==> src/rtl/reset_seq_pkg.sv <==
// Shared types and helpers for the reset sequencer.
//   seq_state_t : FSM state encoding (also exported on the seq_state debug port)
//   cnt_width   : width of the shared hold/gap counter
package reset_seq_pkg;

    localparam int unsigned STATE_W = 2;

    typedef enum logic [STATE_W-1:0] {
        ST_ASSERT  = 2'd0,
        ST_HOLD    = 2'd1,
        ST_RELEASE = 2'd2,
        ST_RUN     = 2'd3
    } seq_state_t;

    // Counter must hold values up to max(hold_cycles, stage_gap).
    function automatic int unsigned cnt_width(input int unsigned hold_cycles,
                                              input int unsigned stage_gap);
        int unsigned m;
        m = (hold_cycles > stage_gap) ? hold_cycles : stage_gap;
        return $clog2(m + 1);
    endfunction

endpackage

==> src/rtl/rst_sync.sv <==
// Asynchronous-clear, synchronous-propagate flop chain.
//   clock : sampling clock
//   rst_n : async active-low clear of the whole chain (output goes 0 at once)
//   d     : data shifted in (tie to 1 for a classic reset synchroniser)
//   q     : last stage of the chain
module rst_sync #(
    parameter int unsigned STAGES = 2
) (
    input  logic clock,
    input  logic rst_n,
    input  logic d,
    output logic q
);

    logic [STAGES-1:0] chain;

    always_ff @(posedge clock or negedge rst_n) begin
        if (!rst_n) begin
            chain <= '0;
        end else begin
            chain <= {chain[STAGES-2:0], d};
        end
    end

    assign q = chain[STAGES-1];

endmodule

==> src/rtl/reset_sequencer.sv <==
// Reset manager: merges async reset sources and a software request, then
// releases NUM_OUT reset domains in order with programmable gaps, and keeps
// a sticky record of what caused the last reset.
//   clock     : system clock
//   resetn    : async active-low power-on reset, clears everything incl. cause
//   src_n     : async active-low reset sources
//   sw_req    : sync software reset request (honoured only in RUN)
//   cause_clr : sync clear of the cause register
//   rst_n_out : staged resets, async assert / sync deassert, index 0 first
//   ready     : all domains released
//   cause     : sticky cause, bit i = src_n[i] low, bit NUM_SRC = software
//   seq_state : current FSM state (debug)
module reset_sequencer
    import reset_seq_pkg::*;
#(
    parameter int unsigned NUM_SRC     = 2,
    parameter int unsigned NUM_OUT     = 3,
    parameter int unsigned SYNC_STAGES = 2,
    parameter int unsigned HOLD_CYCLES = 16,
    parameter int unsigned STAGE_GAP   = 4
) (
    input  logic               clock,
    input  logic               resetn,
    input  logic [NUM_SRC-1:0] src_n,
    input  logic               sw_req,
    input  logic               cause_clr,
    output logic [NUM_OUT-1:0] rst_n_out,
    output logic               ready,
    output logic [NUM_SRC:0]   cause,
    output logic [1:0]         seq_state
);

    localparam int unsigned CNT_W = cnt_width(HOLD_CYCLES, STAGE_GAP);
    localparam int unsigned STG_W = $clog2(NUM_OUT + 1);

    if (SYNC_STAGES < 2 || HOLD_CYCLES < 1 || STAGE_GAP < 1 ||
        NUM_OUT < 1 || NUM_SRC < 1) begin : g_bad_params
        $error("reset_sequencer: illegal parameter combination");
    end

    // Combined async reset: any source or the power-on reset clears the sequence.
    logic arst_n;
    assign arst_n = resetn & (&src_n);

    logic arst_sync;
    logic arst_ok;

    rst_sync #(.STAGES(SYNC_STAGES)) u_arst_sync (
        .clock (clock),
        .rst_n (arst_n),
        .d     (1'b1),
        .q     (arst_sync)
    );

    seq_state_t         state, state_next;
    logic [CNT_W-1:0]   cnt, cnt_next;
    logic [STG_W-1:0]   stage, stage_next;
    logic [NUM_OUT-1:0] out_next;
    logic               ready_next;

    // State register; outputs are registered alongside so they never glitch.
    // arst_ok retimes the synchroniser output into the FSM's own flop domain.
    always_ff @(posedge clock or negedge arst_n) begin
        if (!arst_n) begin
            state     <= ST_ASSERT;
            cnt       <= '0;
            stage     <= '0;
            arst_ok   <= 1'b0;
            rst_n_out <= '0;
            ready     <= 1'b0;
        end else begin
            state     <= state_next;
            cnt       <= cnt_next;
            stage     <= stage_next;
            arst_ok   <= arst_sync;
            rst_n_out <= out_next;
            ready     <= ready_next;
        end
    end

    // Next-state: stage counts how many domains are released.
    always_comb begin
        state_next = state;
        cnt_next   = cnt;
        stage_next = stage;
        case (state)
            ST_ASSERT: begin
                cnt_next   = '0;
                stage_next = '0;
                if (arst_ok) begin
                    state_next = ST_HOLD;
                end
            end
            ST_HOLD: begin
                if (cnt == CNT_W'(HOLD_CYCLES - 1)) begin
                    cnt_next   = '0;
                    stage_next = STG_W'(1);
                    state_next = (NUM_OUT == 1) ? ST_RUN : ST_RELEASE;
                end else begin
                    cnt_next = cnt + CNT_W'(1);
                end
            end
            ST_RELEASE: begin
                if (cnt == CNT_W'(STAGE_GAP - 1)) begin
                    cnt_next   = '0;
                    stage_next = stage + STG_W'(1);
                    if (stage + STG_W'(1) == STG_W'(NUM_OUT)) begin
                        state_next = ST_RUN;
                    end
                end else begin
                    cnt_next = cnt + CNT_W'(1);
                end
            end
            ST_RUN: begin
                if (sw_req) begin
                    state_next = ST_ASSERT;
                    cnt_next   = '0;
                    stage_next = '0;
                end
            end
            default: begin
                state_next = ST_ASSERT;
            end
        endcase
    end

    // Output decode from next-state values, captured by the state register.
    always_comb begin
        out_next   = '0;
        ready_next = (state_next == ST_RUN);
        for (int unsigned k = 0; k < NUM_OUT; k++) begin
            out_next[k] = (STG_W'(k) < stage_next);
        end
    end

    assign seq_state = state;

    // Cause capture: per-source sync flags a low source, kept alive by resetn only.
    logic [NUM_SRC-1:0] src_low;

    for (genvar i = 0; i < NUM_SRC; i++) begin : g_src_sync
        rst_sync #(.STAGES(2)) u_src_sync (
            .clock (clock),
            .rst_n (resetn),
            .d     (~src_n[i]),
            .q     (src_low[i])
        );
    end

    logic             sw_accept;
    logic [NUM_SRC:0] cause_set;

    assign sw_accept = (state == ST_RUN) && sw_req;
    assign cause_set = {sw_accept, src_low};

    // Set beats clear on the same edge, bit by bit.
    always_ff @(posedge clock or negedge resetn) begin
        if (!resetn) begin
            cause <= '0;
        end else if (cause_clr) begin
            cause <= cause_set;
        end else begin
            cause <= cause | cause_set;
        end
    end

endmodule

==> config.mk <==
export PLATFORM = asap7
export DESIGN_NAME = reset_sequencer
export DESIGN_NICKNAME = d
export VERILOG_FILES = /design/src/rtl/reset_seq_pkg.sv /design/src/rtl/rst_sync.sv /design/src/rtl/reset_sequencer.sv
export SDC_FILE = /design/constraint.sdc
export NUM_CORES = 1
export LEC_CHECK = 0
export BUFFER_PORTS_ARGS = -buffer_cell BUFx2_ASAP7_75t_R
export CORE_AREA = 1 1 8.2 8.4
export CORNER = TC
export CTS_CLUSTER_DIAMETER = 20
export DETAILED_ROUTE_END_ITERATION = 8
export DIE_AREA = 0 0 9.2 9.4
export MAX_ROUTING_LAYER = M5
export REMOVE_ABC_BUFFERS = 1
export SYNTH_ARGS = -nofsm -noshare
export SYNTH_HDL_FRONTEND = slang
export SYNTH_SLANG_ARGS = --single-unit
==> constraint.sdc <==
# times in ps, capacitances in fF
create_clock -name clock -period 540 [get_ports clock]
set_input_delay 54 -clock clock [delete_from_list [all_inputs] [get_ports clock]]
set_output_delay 54 -clock clock [all_outputs]
set_load 5 [all_outputs]
**Word level (Yosys, flattened, before mapping)**

Index checks and enable logic that the tools add are counted.

- Flip-flop bits (word level): 23
- Input port bits: 6
- Output and inout bits: 9
- Word-level logic and storage cells: 45

- $add $sub $neg: 2
- Magnitude comparators: 3
- Equality and inequality tests: 8
- Multiplexer cells: 15
- Bitwise operators: 4
- Reductions and logical operators: 3

Operators by type and width:

| cell | number |
|---|---|
| one-hot mux 5 bit (4 select lines) | 1 |
| 2-to-1 mux 2 bit | 8 |
| one-hot mux 2 bit (4 select lines) | 2 |
| 2-to-1 mux 5 bit | 3 |
| equality test 2 bit, second input constant | 4 |
| adder 5 x 1 -> 5 bit, second input constant | 1 |
| equality test 5 x 2 -> 1 bit, second input constant | 1 |
| equality test 5 x 4 -> 1 bit, second input constant | 1 |
| less-than comparator 1 x 2 -> 1 bit, first input constant | 2 |
| 2-to-1 mux 3 bit | 1 |
| OR 3 bit | 1 |
| adder 2 x 1 -> 2 bit, second input constant | 1 |
| equality test 2 x 1 -> 1 bit, second input constant | 1 |
| logical NOT 2 bit | 1 |
| less-than comparator 2 bit, first input constant | 1 |
| != test 2 bit, second input constant | 1 |
| NOT 1 bit | 2 |
| AND reduction 2 bit | 1 |
| AND 1 bit | 1 |
| logical AND 1 bit | 1 |

**Logic depth before layout (Yosys ltp)**

Gate-level depths: netlist (run 1).

- Word-level depth: 6
- Mapped depth: 7
- Depth with buffers taken out: 5

**Cells and area by module**

From an unflattened synthesis (run 1), not the netlist that was laid out.

- Cell total of the unflattened synthesis: 101
- Area, all modules: 14.901 um^2

Modules (own cells, without submodules):

| module | instances | cells each | area an instance (um^2) | sequential area each (um^2) |
|---|---|---|---|---|
| reset_sequencer | 1 | 86 | 12.058 | 6.065 |
| rst_sync | 3 | 5 | 0.948 | 0.758 |

**Worst setup path before layout (run 1)**

OpenSTA, ideal clock, no wires.

- Path type: reg2reg
- From: register cnt[3]
- To: register rst_n_out[0]
- Setup time: 23.2 ps
- Arrival: 238.5 ps
- Data required time: 516.8 ps
- Path slack: 278.3 ps
- Stages on the path, launching flop included: 6
- Path buffers: 0
- Period minus slack after synthesis: 261.7 ps
- Path through: DFFASRHQNx1 NAND2x1 OR4x1 OR4x1 OA211x2 NAND2x1

- Longest elaborated chain between the ends: 4
- Elaborated cells between the ends (all ways): 6
- Classes of those cells: order compare: 1; eq/ne: 2; mux: 3

Ends and longest elaborated chain:

| item | line | source |
|---|---|---|
| start, declared | reset_sequencer.sv:56 | `logic [CNT_W-1:0] cnt, cnt_next;` |
| start signal, assigned | reset_sequencer.sv:73 | `cnt <= cnt_next;` |
| equality test 5 x 2 -> 1 bit / equality test 5 x 4 -> 1 bit (equally long branches) | reset_sequencer.sv:104, reset_sequencer.sv:95 |  |
| 2-to-1 mux 2 bit (on tied branches) | reset_sequencer.sv:104, reset_sequencer.sv:95 |  |
| one-hot mux 2 bit (4 select lines) (*) | reset_sequencer.sv:86 | `case (state)` |
| less-than comparator 1 x 2 -> 1 bit (*) | reset_sequencer.sv:132 | `out_next[k] = (STG_W'(k) < stage_next);` |
| named net out_next[0] | reset_sequencer.sv:58 | `logic [NUM_OUT-1:0] out_next;` |
| end signal, assigned | reset_sequencer.sv:76 | `rst_n_out <= out_next;` |
| end, declared | reset_sequencer.sv:27 | `output logic [NUM_OUT-1:0] rst_n_out,` |

Mark *: on every way through the listed nets, which the timed path passes. The rest lies on a longest branch.
A chain may end at the register's enable or synchronous reset.

**Worst setup path in the final report (run 1)**

- From: register cnt[0]
- To: register rst_n_out[0]

Same word-level chain as after synthesis.

==> results of run 1 <==
==> worst max-delay path, cell delays in order, from the launching register on <==
cell and delay, ps:
DFFASRHQNx1 93, OR4x1 61, OR4x1 47, OA211x2 47, NAND2x1 13
==> power breakdown <==
part           total (mW)  switching (mW)  internal (mW)  leakage (nW)
Clock              0.0217          0.0151        0.00656         0.281
Combinational      0.0601          0.0314         0.0287          6.71
Sequential         0.0647          0.0137         0.0509          3.42
==> kinds of logic after synthesis <==
logic type	count (synthesis)	share of synthesized area (%)
and+or+nand+nor	26	15.9
AOI/OAI and AO/OA	17	13.2
DFF	22	56.1
buffers and inverters	27	10.2
xor gates and xnor gates	4	4.31
other	1	0.294
==> per-layer routing <==
layer,up-vias,share of wire [%]
M4,15,4.1
M2,524,38
M3,28,51
M6,0,0
M5,0,6.3
M1,357,-
M7,-,0
==> per-stage QoR <==
step                      instance area (um^2)  instances  util, %  hold WS [ps]  setup slack (ps)
final                                     18.3        187     35.2          3.77               260
after global routing                      18.3        187     35.2         0.584               249
after CTS                                 18.3        187     35.2          2.16               260
after detailed placement                  17.9        182     34.5          47.5               265
after global placement                    17.9        182     34.5          46.7               269
after floorplan                           15.3        114        -          32.8               276
==> flip-flops by register name, indices dropped and copies added (netlist names) <==
signal                       flops
g_src_sync.u_src_sync.chain      4
cnt                              5
stage                            1
seq_state                        2
u_arst_sync.chain                2
ready                            1
rst_n_out                        3
arst_ok                          1
cause                            3
==> path summary, 6_finish.rpt <==
path                                                      from  slack, ps  cells past startpoint                                           to
min in group asynchronous                               resetn          9                      2  g_src_sync[1].u_src_sync.chain[0]$_DFF_PN0_
worst max register to register              cnt[0]$_DFFE_PN0P_        260                      4                       rst_n_out[0]$_DFF_PN0_
worst min register to register  u_arst_sync.chain[1]$_DFF_PN0_         42                      1                            arst_ok$_DFF_PN0_
worst min-delay path                                  src_n[0]          4                      2  g_src_sync[0].u_src_sync.chain[0]$_DFF_PN0_
max in group asynchronous                               resetn        436                      3                           cnt[2]$_DFFE_PN0P_
worst max-delay path                        cnt[0]$_DFFE_PN0P_        260                      4                       rst_n_out[0]$_DFF_PN0_
==> synth_stat cells, drive strengths merged <==
cell	n	share of area, %
OR2	1	0.59
OAI21	2	1.6
NAND2	6	3.5
AOI22	1	0.98
OA21	2	1.4
DFFASRHQN	22	56
OR5	1	0.78
AND2	3	1.8
TIEHI	1	0.29
NOR2	3	1.8
OA211	2	1.6
AO22	1	0.88
XNOR2	4	4.3
OR4	4	2.7
INV	22	6.8
OAI22	2	2.0
AO21	3	1.8
OR3	5	2.9
BUF	5	3.4
AND3	3	1.8
AOI21	2	1.6
AO32	2	1.6
==> layout by cell type (no fill, tap or decap), drive strengths merged, types with 2 or more instances in the layout <==
| cell | netlist | routed |
|---|---|---|
| AND3 | 3 | 3 |
| OA21 | 2 | 2 |
| NOR2 | 3 | 3 |
| OAI22 | 2 | 2 |
| NAND2 | 6 | 6 |
| OAI21 | 2 | 2 |
| AO21 | 3 | 3 |
| AND2 | 3 | 3 |
| DFFASRHQN | 22 | 22 |
| INV | 22 | 23 |
| TIEHI | 1 | 23 |
| AOI21 | 2 | 2 |
| OR4 | 4 | 4 |
| OA211 | 2 | 2 |
| AO32 | 2 | 2 |
| OR3 | 5 | 5 |
| BUF | 5 | 18 |
| XNOR2 | 4 | 4 |
==> layout make-up <==
type                       instances  area share (%)
tie                               23            5.50
sequential                        22            45.6
inverter                          22            5.50
clock inverter                     1           0.399
timing repair buffer              15            5.98
tap                               54            8.61
clock buffer                       3            1.20
multi-input combinational         47            27.2
==> impl_summary.md, run 1 <==
CTS
The CTS root buffer is BUFx2. The worst-skew pair later-pin latency is 49 ps. The clock-pin slew on the worst setup and hold paths is 39 ps. The clock passes through at most 2 buffers. The level count of the clock H-tree is 1.

The number of buffers added to fix hold violations after cts is 1. The post-CTS setup buffer count is 0. Clock tree synthesis inserted a total of 3 buffers. The CTS tree is done.

The number of clock sinks seen by CTS is 22. After clock tree synthesis, the repair step resized 0 gates.

Power
The static leakage is 10.4 nW. The maximum vdd drop is 0.00119 V. In this run the power density over the cells is 8010 nW/um^2. The overall power is 0.146 mW.

Timing
The worst max-slew margin expressed relative to the limit is 60.7%. The count of final max-slew check failures is 0. The number of setup violations in the final report is 0. Derived from the worst setup path, the maximum achievable clock frequency is 3570 MHz. The number of endpoints with negative hold slack in the final report is 0. For the finished layout, the period the worst path requires is 280 ps. The final critical-path share of the clock period is 51.8%. The post-route clock skew is 4.66 ps.

For the final routed database, the setup TNS stands at 0 ps. Setup repair after global routing left no endpoint under its margin. For the pin with the worst max-slew slack, the measured transition is 126 ps.

Floorplan
The die covers 86.5 um^2. The placement row count is 27. The die extent in x is 9.20 um. The starting density of the core is 28.6%.

The number of ports placed on the die boundary is 15. The vertical die dimension is 9.40 um. After floorplanning, the core was sized to cover 52.0 um^2.

Route
The routed length on M4 is 9 um. The length of the first detailed-routing pass in iterations is 2. After detailed routing, the average wire length per cell comes to 1.18 um. The post-route M2 wirelength is 84 um. The first-iteration detailed-routing DRC count is 29. In the detailed route, the total length drawn on M3 is 113 um. The post-detailed-routing wire length is 221 um. In the routed layout, each cell is associated on average with a via count of 4.94.

For this run, design rule violations remaining after detail routing come to 0. The number of nets still failing antenna checks after routing is 0. Detailed routing inserted a total of 924 vias.

Global routing
In the global route stage, M2 resource usage came out at 6.63%. The M3 usage is 6.74%. In the global route stage, M4 resource usage came out at 0.792%. In the global route stage, overall resource usage came out at 4.32%. The pin count of the biggest net entering global routing is 16.

In this run the most used layer during global routing was M3. Global routing finished with a remaining overflow of 0. The wire length of the first global-routing pass is 370 um. The number of global-route vias before repair is 873.

Logic synthesis
The average instance in the mapped netlist occupies 0.153 um^2. The sequential area share after synthesis is 56.1%. After synthesis the cells add up to 14.9 um^2. After synthesis, the netlist uses 24 different library cells. In the synthesized netlist, the number of instances is 97. For this run, the number of Yosys warnings is 1. After synthesis the netlist holds a flip-flop and latch count of 22.

Final layout
The sequential cells in the finished layout cover a total of 8.34 um^2. The number of inserted diodes is 0. From synthesis to final layout, the design area changed by 22.9%.

The area of the multi-input gates is 4.97 um^2. Fill cells in the final layout number 261. The final layout net count is 140. The fraction of layout instances using a drive strength above 1 is 25.6%.

Placed design
The final weighted congestion of routability-driven global placement is 0.504. The HPWL after detailed placement is 175 um. The total of buffers placed on input and output ports is 14.

Critical path
By startpoint and endpoint, the worst setup path is classified as reg -> reg. In this run the worst path has a maximum fanout of 9. The worst setup path is captured at a flip-flop. Data on the critical path is required at its endpoint by 572 ps. The worst setup path is launched from a flip-flop. The critical path data arrival time is 311 ps.

Hold path
The type of the worst min-delay path is in -> reg.

Job
Max-cap violations in this run came to 0.

Status
The flow ran to the end, and the final reports show no timing, DRC or antenna violations.
(Power assumes the default switching activity.)
==> run 2, diff against run 1 <==
ABC_AREA = 1   (was not set)
clock period = 260 ps   (was 540 ps; I/O delays follow)
==> run 2 against run 1 <==
Setup slack lost 240 ps. Synthesized cell count is 3.1% higher. Sequential power is 93% higher. First-iteration DRC count shrank 59%. Clock power increased by 110%. Routed wire length decreased by 0.90%. Via count is 2.9% lower. Critical path depth increased by 3. Synthesized area fell by 0.79%. Combinational power up 110%. Clock skew decreased by 0.15 ps.
==> impl_summary.md, run 2 <==
Status
Status: finished clean (unchanged).

Logic synthesis
The number of cells produced by synthesis came to 100 (was 97). The flip-flop cell with the highest count after synthesis is DFFASRHQNx1 (unchanged). The yosys synthesis warning count is 1 (unchanged). Ranking of synthesized cells by instance count: 27 x INVx1, 22 x DFFASRHQNx1, 9 x NAND2x1 (was 22 x DFFASRHQNx1, 19 x INVx1, 6 x NAND2x1).

The fraction of synthesized cell area taken by the top area cell type is 56.5% (was 56.1%). Top cells by area, synth: DFFASRHQNx1 57%, INVx1 8.0%, NAND2x1 5.3% (was DFFASRHQNx1 56%, INVx1 5.6%, XNOR2x2 4.3%). The post-synthesis instance area came to 14.8 um^2 (was 14.9 um^2). The distinct cell type count of the synthesized netlist is 21 (was 24). The post-synthesis average cell area was 0.148 um^2 (was 0.153 um^2). The leading cell type by number of instances after synthesis is INVx1 (was DFFASRHQNx1). The share of synthesized registers carrying an async set or reset is 100% (unchanged). The top cell type by total area after synthesis is DFFASRHQNx1 (unchanged). The sequential area share after synthesis is 56.5% (was 56.1%).

The flip-flop and latch count after synthesis was 22 (unchanged).

Placed design
The number of cells in the design after placement came to 190 (was 182). The final weighted congestion of routability-driven global placement is 0.508 (was 0.504). The standard cell area after detailed placement is 18.3 um^2 (was 17.9 um^2). The total of buffers placed on input and output ports is 14 (unchanged). The HPWL after detailed placement was 173 um (was 175 um).

Route
The post-detailed-routing wire length was 219 um (was 221 um). The routed wirelength normalized by instance count was 1.07 um (was 1.18 um). The detailed-route DRC error count is 0 (unchanged). The first-iteration detailed-routing DRC count came to 12 (was 29). The vias per cell is 4.40 (was 4.94). The length of the first detailed-routing pass in iterations is 3 (was 2). The number of vias after detailed routing is 897 (was 924). The number of nets still failing antenna checks after routing is 0 (unchanged).

Power
The overall power was 0.295 mW (was 0.146 mW). The static leakage is 11.5 nW (was 10.4 nW). The power density relative to cell area is 15300 nW/um^2 (was 8010 nW/um^2).

The maximum vdd drop was 0.00244 V (was 0.00119 V).

Final layout
Most used cells in the layout excluding fill and tap cells: 27 x INVx1, 27 x BUFx2, 23 x TIEHIx1 (was 23 x TIEHIx1, 22 x DFFASRHQNx1, 19 x INVx1). The post-route cell area came to 19.3 um^2 (was 18.3 um^2). The register containing the most flip-flops in the final layout is cnt (unchanged). The layout-stage area growth over the synthesis result was 30.7% (was 22.9%).

The fraction of layout instances using a drive strength above 1 is 24.7% (was 25.6%). The count of placed standard cells in the final layout, fillers left out is 204 (was 187). The number of inserted diodes is 0 (unchanged). The fill cell instance count of the final layout is 256 (was 261). Leading registers by flop count: cnt x5, g_src_sync.u_src_sync.chain x4 (unchanged). The number of flip-flops in the largest register came to 5 (unchanged). The core occupancy in the finished layout is 37.1% (was 35.2%). The final layout net count is 157 (was 140).

Critical path
The cell seen most often among critical-path stages is NAND2x1 (was OR4x1). The data required time of the worst path came to 294 ps (was 572 ps). The critical path data arrival time came to 270 ps (was 311 ps).

Worst path cell trace: INVx1, NOR2x1, NAND2x1, AOI21x1, NAND2x1, AOI21x1, NAND2x1 (was OR4x1, OR4x1, OA211x2, NAND2x1). The type of element capturing the critical path is a flip-flop (unchanged). The maximum fanout encountered on the critical timing path was 3 (was 9). The classification of the worst setup path is reg -> reg (unchanged). The slowest cell on the critical path was DFFASRHQNx1 (unchanged).

The category of the worst setup path launch point is a flip-flop (unchanged). The largest incremental delay on the critical path is 76 ps (was 93 ps).

Timing
The worst max-slew margin expressed relative to the limit is 60.4% (was 60.7%). The maximum clock frequency is 4240 MHz (was 3570 MHz). Unrepaired setup endpoints after global routing: false (unchanged). The number of endpoints with negative hold slack in the final report is 0 (unchanged). The final period demand of the worst path is 236 ps (was 280 ps). The setup TNS is 0 ps (unchanged).

The post-route clock skew came to 4.51 ps (was 4.66 ps). The count of final max-slew check failures is 0 (unchanged). The number of setup violations in the final report was 0 (unchanged). The final critical-path share of the clock period is 90.7% (was 51.8%). The measured slew at the worst slew-check pin is 127 ps (was 126 ps).

Floorplan
The die extent in x is 9.20 um (unchanged). The vertical die dimension is 9.40 um (unchanged). The number of ports placed on the die boundary was 15 (unchanged). The starting density of the core is 28.4% (was 28.6%). The placement row count is 27 (unchanged).

The area enclosed by the die boundary was 86.5 um^2 (unchanged). The core area came to 52.0 um^2 (unchanged).

CTS
The CTS root buffer is BUFx2 (unchanged). The post-cts resize count came to 0 (unchanged). The number of buffers inserted during clock tree synthesis is 3 (unchanged). The worst-skew pair later-pin latency was 48 ps (was 49 ps).

The clock-pin slew on the worst setup and hold paths was 39 ps (about the same). The level count of the clock H-tree came to 1 (unchanged). The post-CTS setup buffer count came to 0 (unchanged). The CTS tree is done (unchanged). The worst-case clock buffer depth is 2 (unchanged). The number of buffers added to fix hold violations after cts is 10 (was 1). The number of clock sinks seen by CTS is 22 (unchanged).

Global routing
The wire length of the first global-routing pass is 368 um (was 370 um). The number of global-route vias before repair is 884 (was 873). The total grt overflow is 0 (unchanged). The total routing resource utilization after global routing is 4.28% (was 4.32%). The pin count of the biggest net entering global routing is 16 (unchanged).

Hold path
The type of the worst min-delay path is in -> reg (unchanged).

Job
The number of maximum-capacitance violations was 0 (unchanged).
run 2: through the flow:
| stage | hold slack, ps | setup WS, ps |
|---|---|---|
| after floorplan | 4.84 | 6.10 |
| after global placement | 24.8 | 29.5 |
| after detailed placement | 25.9 | 21.4 |
| after CTS | 5.75 | 20.9 |
| after global routing | 5.90 | 14.8 |
| final | 6.84 | 24.1 |
run 2: power breakdown:
group	switching (mW)	total (mW)	internal (mW)
Clock	0.0315	0.0451	0.0136
Sequential	0.0206	0.125	0.104
Combinational	0.0745	0.125	0.0503
run 2: logic make-up (layout without fill, tap and decap cells):
logic type,Yosys count,in the layout,synth area share [%]
AO/OA/AOI/OAI,16,16,11.9
other,1,23,0.296
AND/OR/NAND/NOR,29,29,19.6
buffers and inverters,31,59,10.7
XOR/XNOR,1,1,1.09
flip-flops,22,22,56.5
run 2: final timing paths:
check	startpoint	slack, ps	to	depth (start not counted)
max reg2reg	cnt[2]$_DFFE_PN0P_	24	rst_n_out[0]$_DFF_PN0_	7
min	src_n[0]	7	g_src_sync[0].u_src_sync.chain[0]$_DFF_PN0_	4
max in group asynchronous	resetn	183	cnt[2]$_DFFE_PN0P_	4
min reg2reg	u_arst_sync.chain[1]$_DFF_PN0_	42	arst_ok$_DFF_PN0_	1
min in group asynchronous	resetn	13	g_src_sync[1].u_src_sync.chain[0]$_DFF_PN0_	4
max	cnt[2]$_DFFE_PN0P_	24	rst_n_out[0]$_DFF_PN0_	7
run 2: critical path: cells and delay by family, from the launching register on:
kind                   cells  cell delay [ps]
AOI/OAI and AO/OA          2               36
buffers and inverters      1               28
DFF                        1               76
and+or+nand+nor            4               82
run 2: cell type report:
cell class,count,area [um^2],share of cell area [%]
Sequential cell,22,8.34,43.2
Multi-Input combinational cell,46,4.80,24.9
Timing Repair Buffer,26,1.92,9.98
Tap cell,54,1.57,8.16
Inverter,29,1.36,7.03
Tie cell,23,1.01,5.22
Clock buffer,3,0.219,1.13
Clock inverter,1,0.0729,0.378
run 2: per-layer routing:
metal	track usage, %	vias to the layer above	wire length, um
M7	-	-	0
M6	-	0	0
M5	1.74	0	11
M4	0.838	19	9
M3	7.07	27	116
M2	6.35	474	82
M1	-	377	-
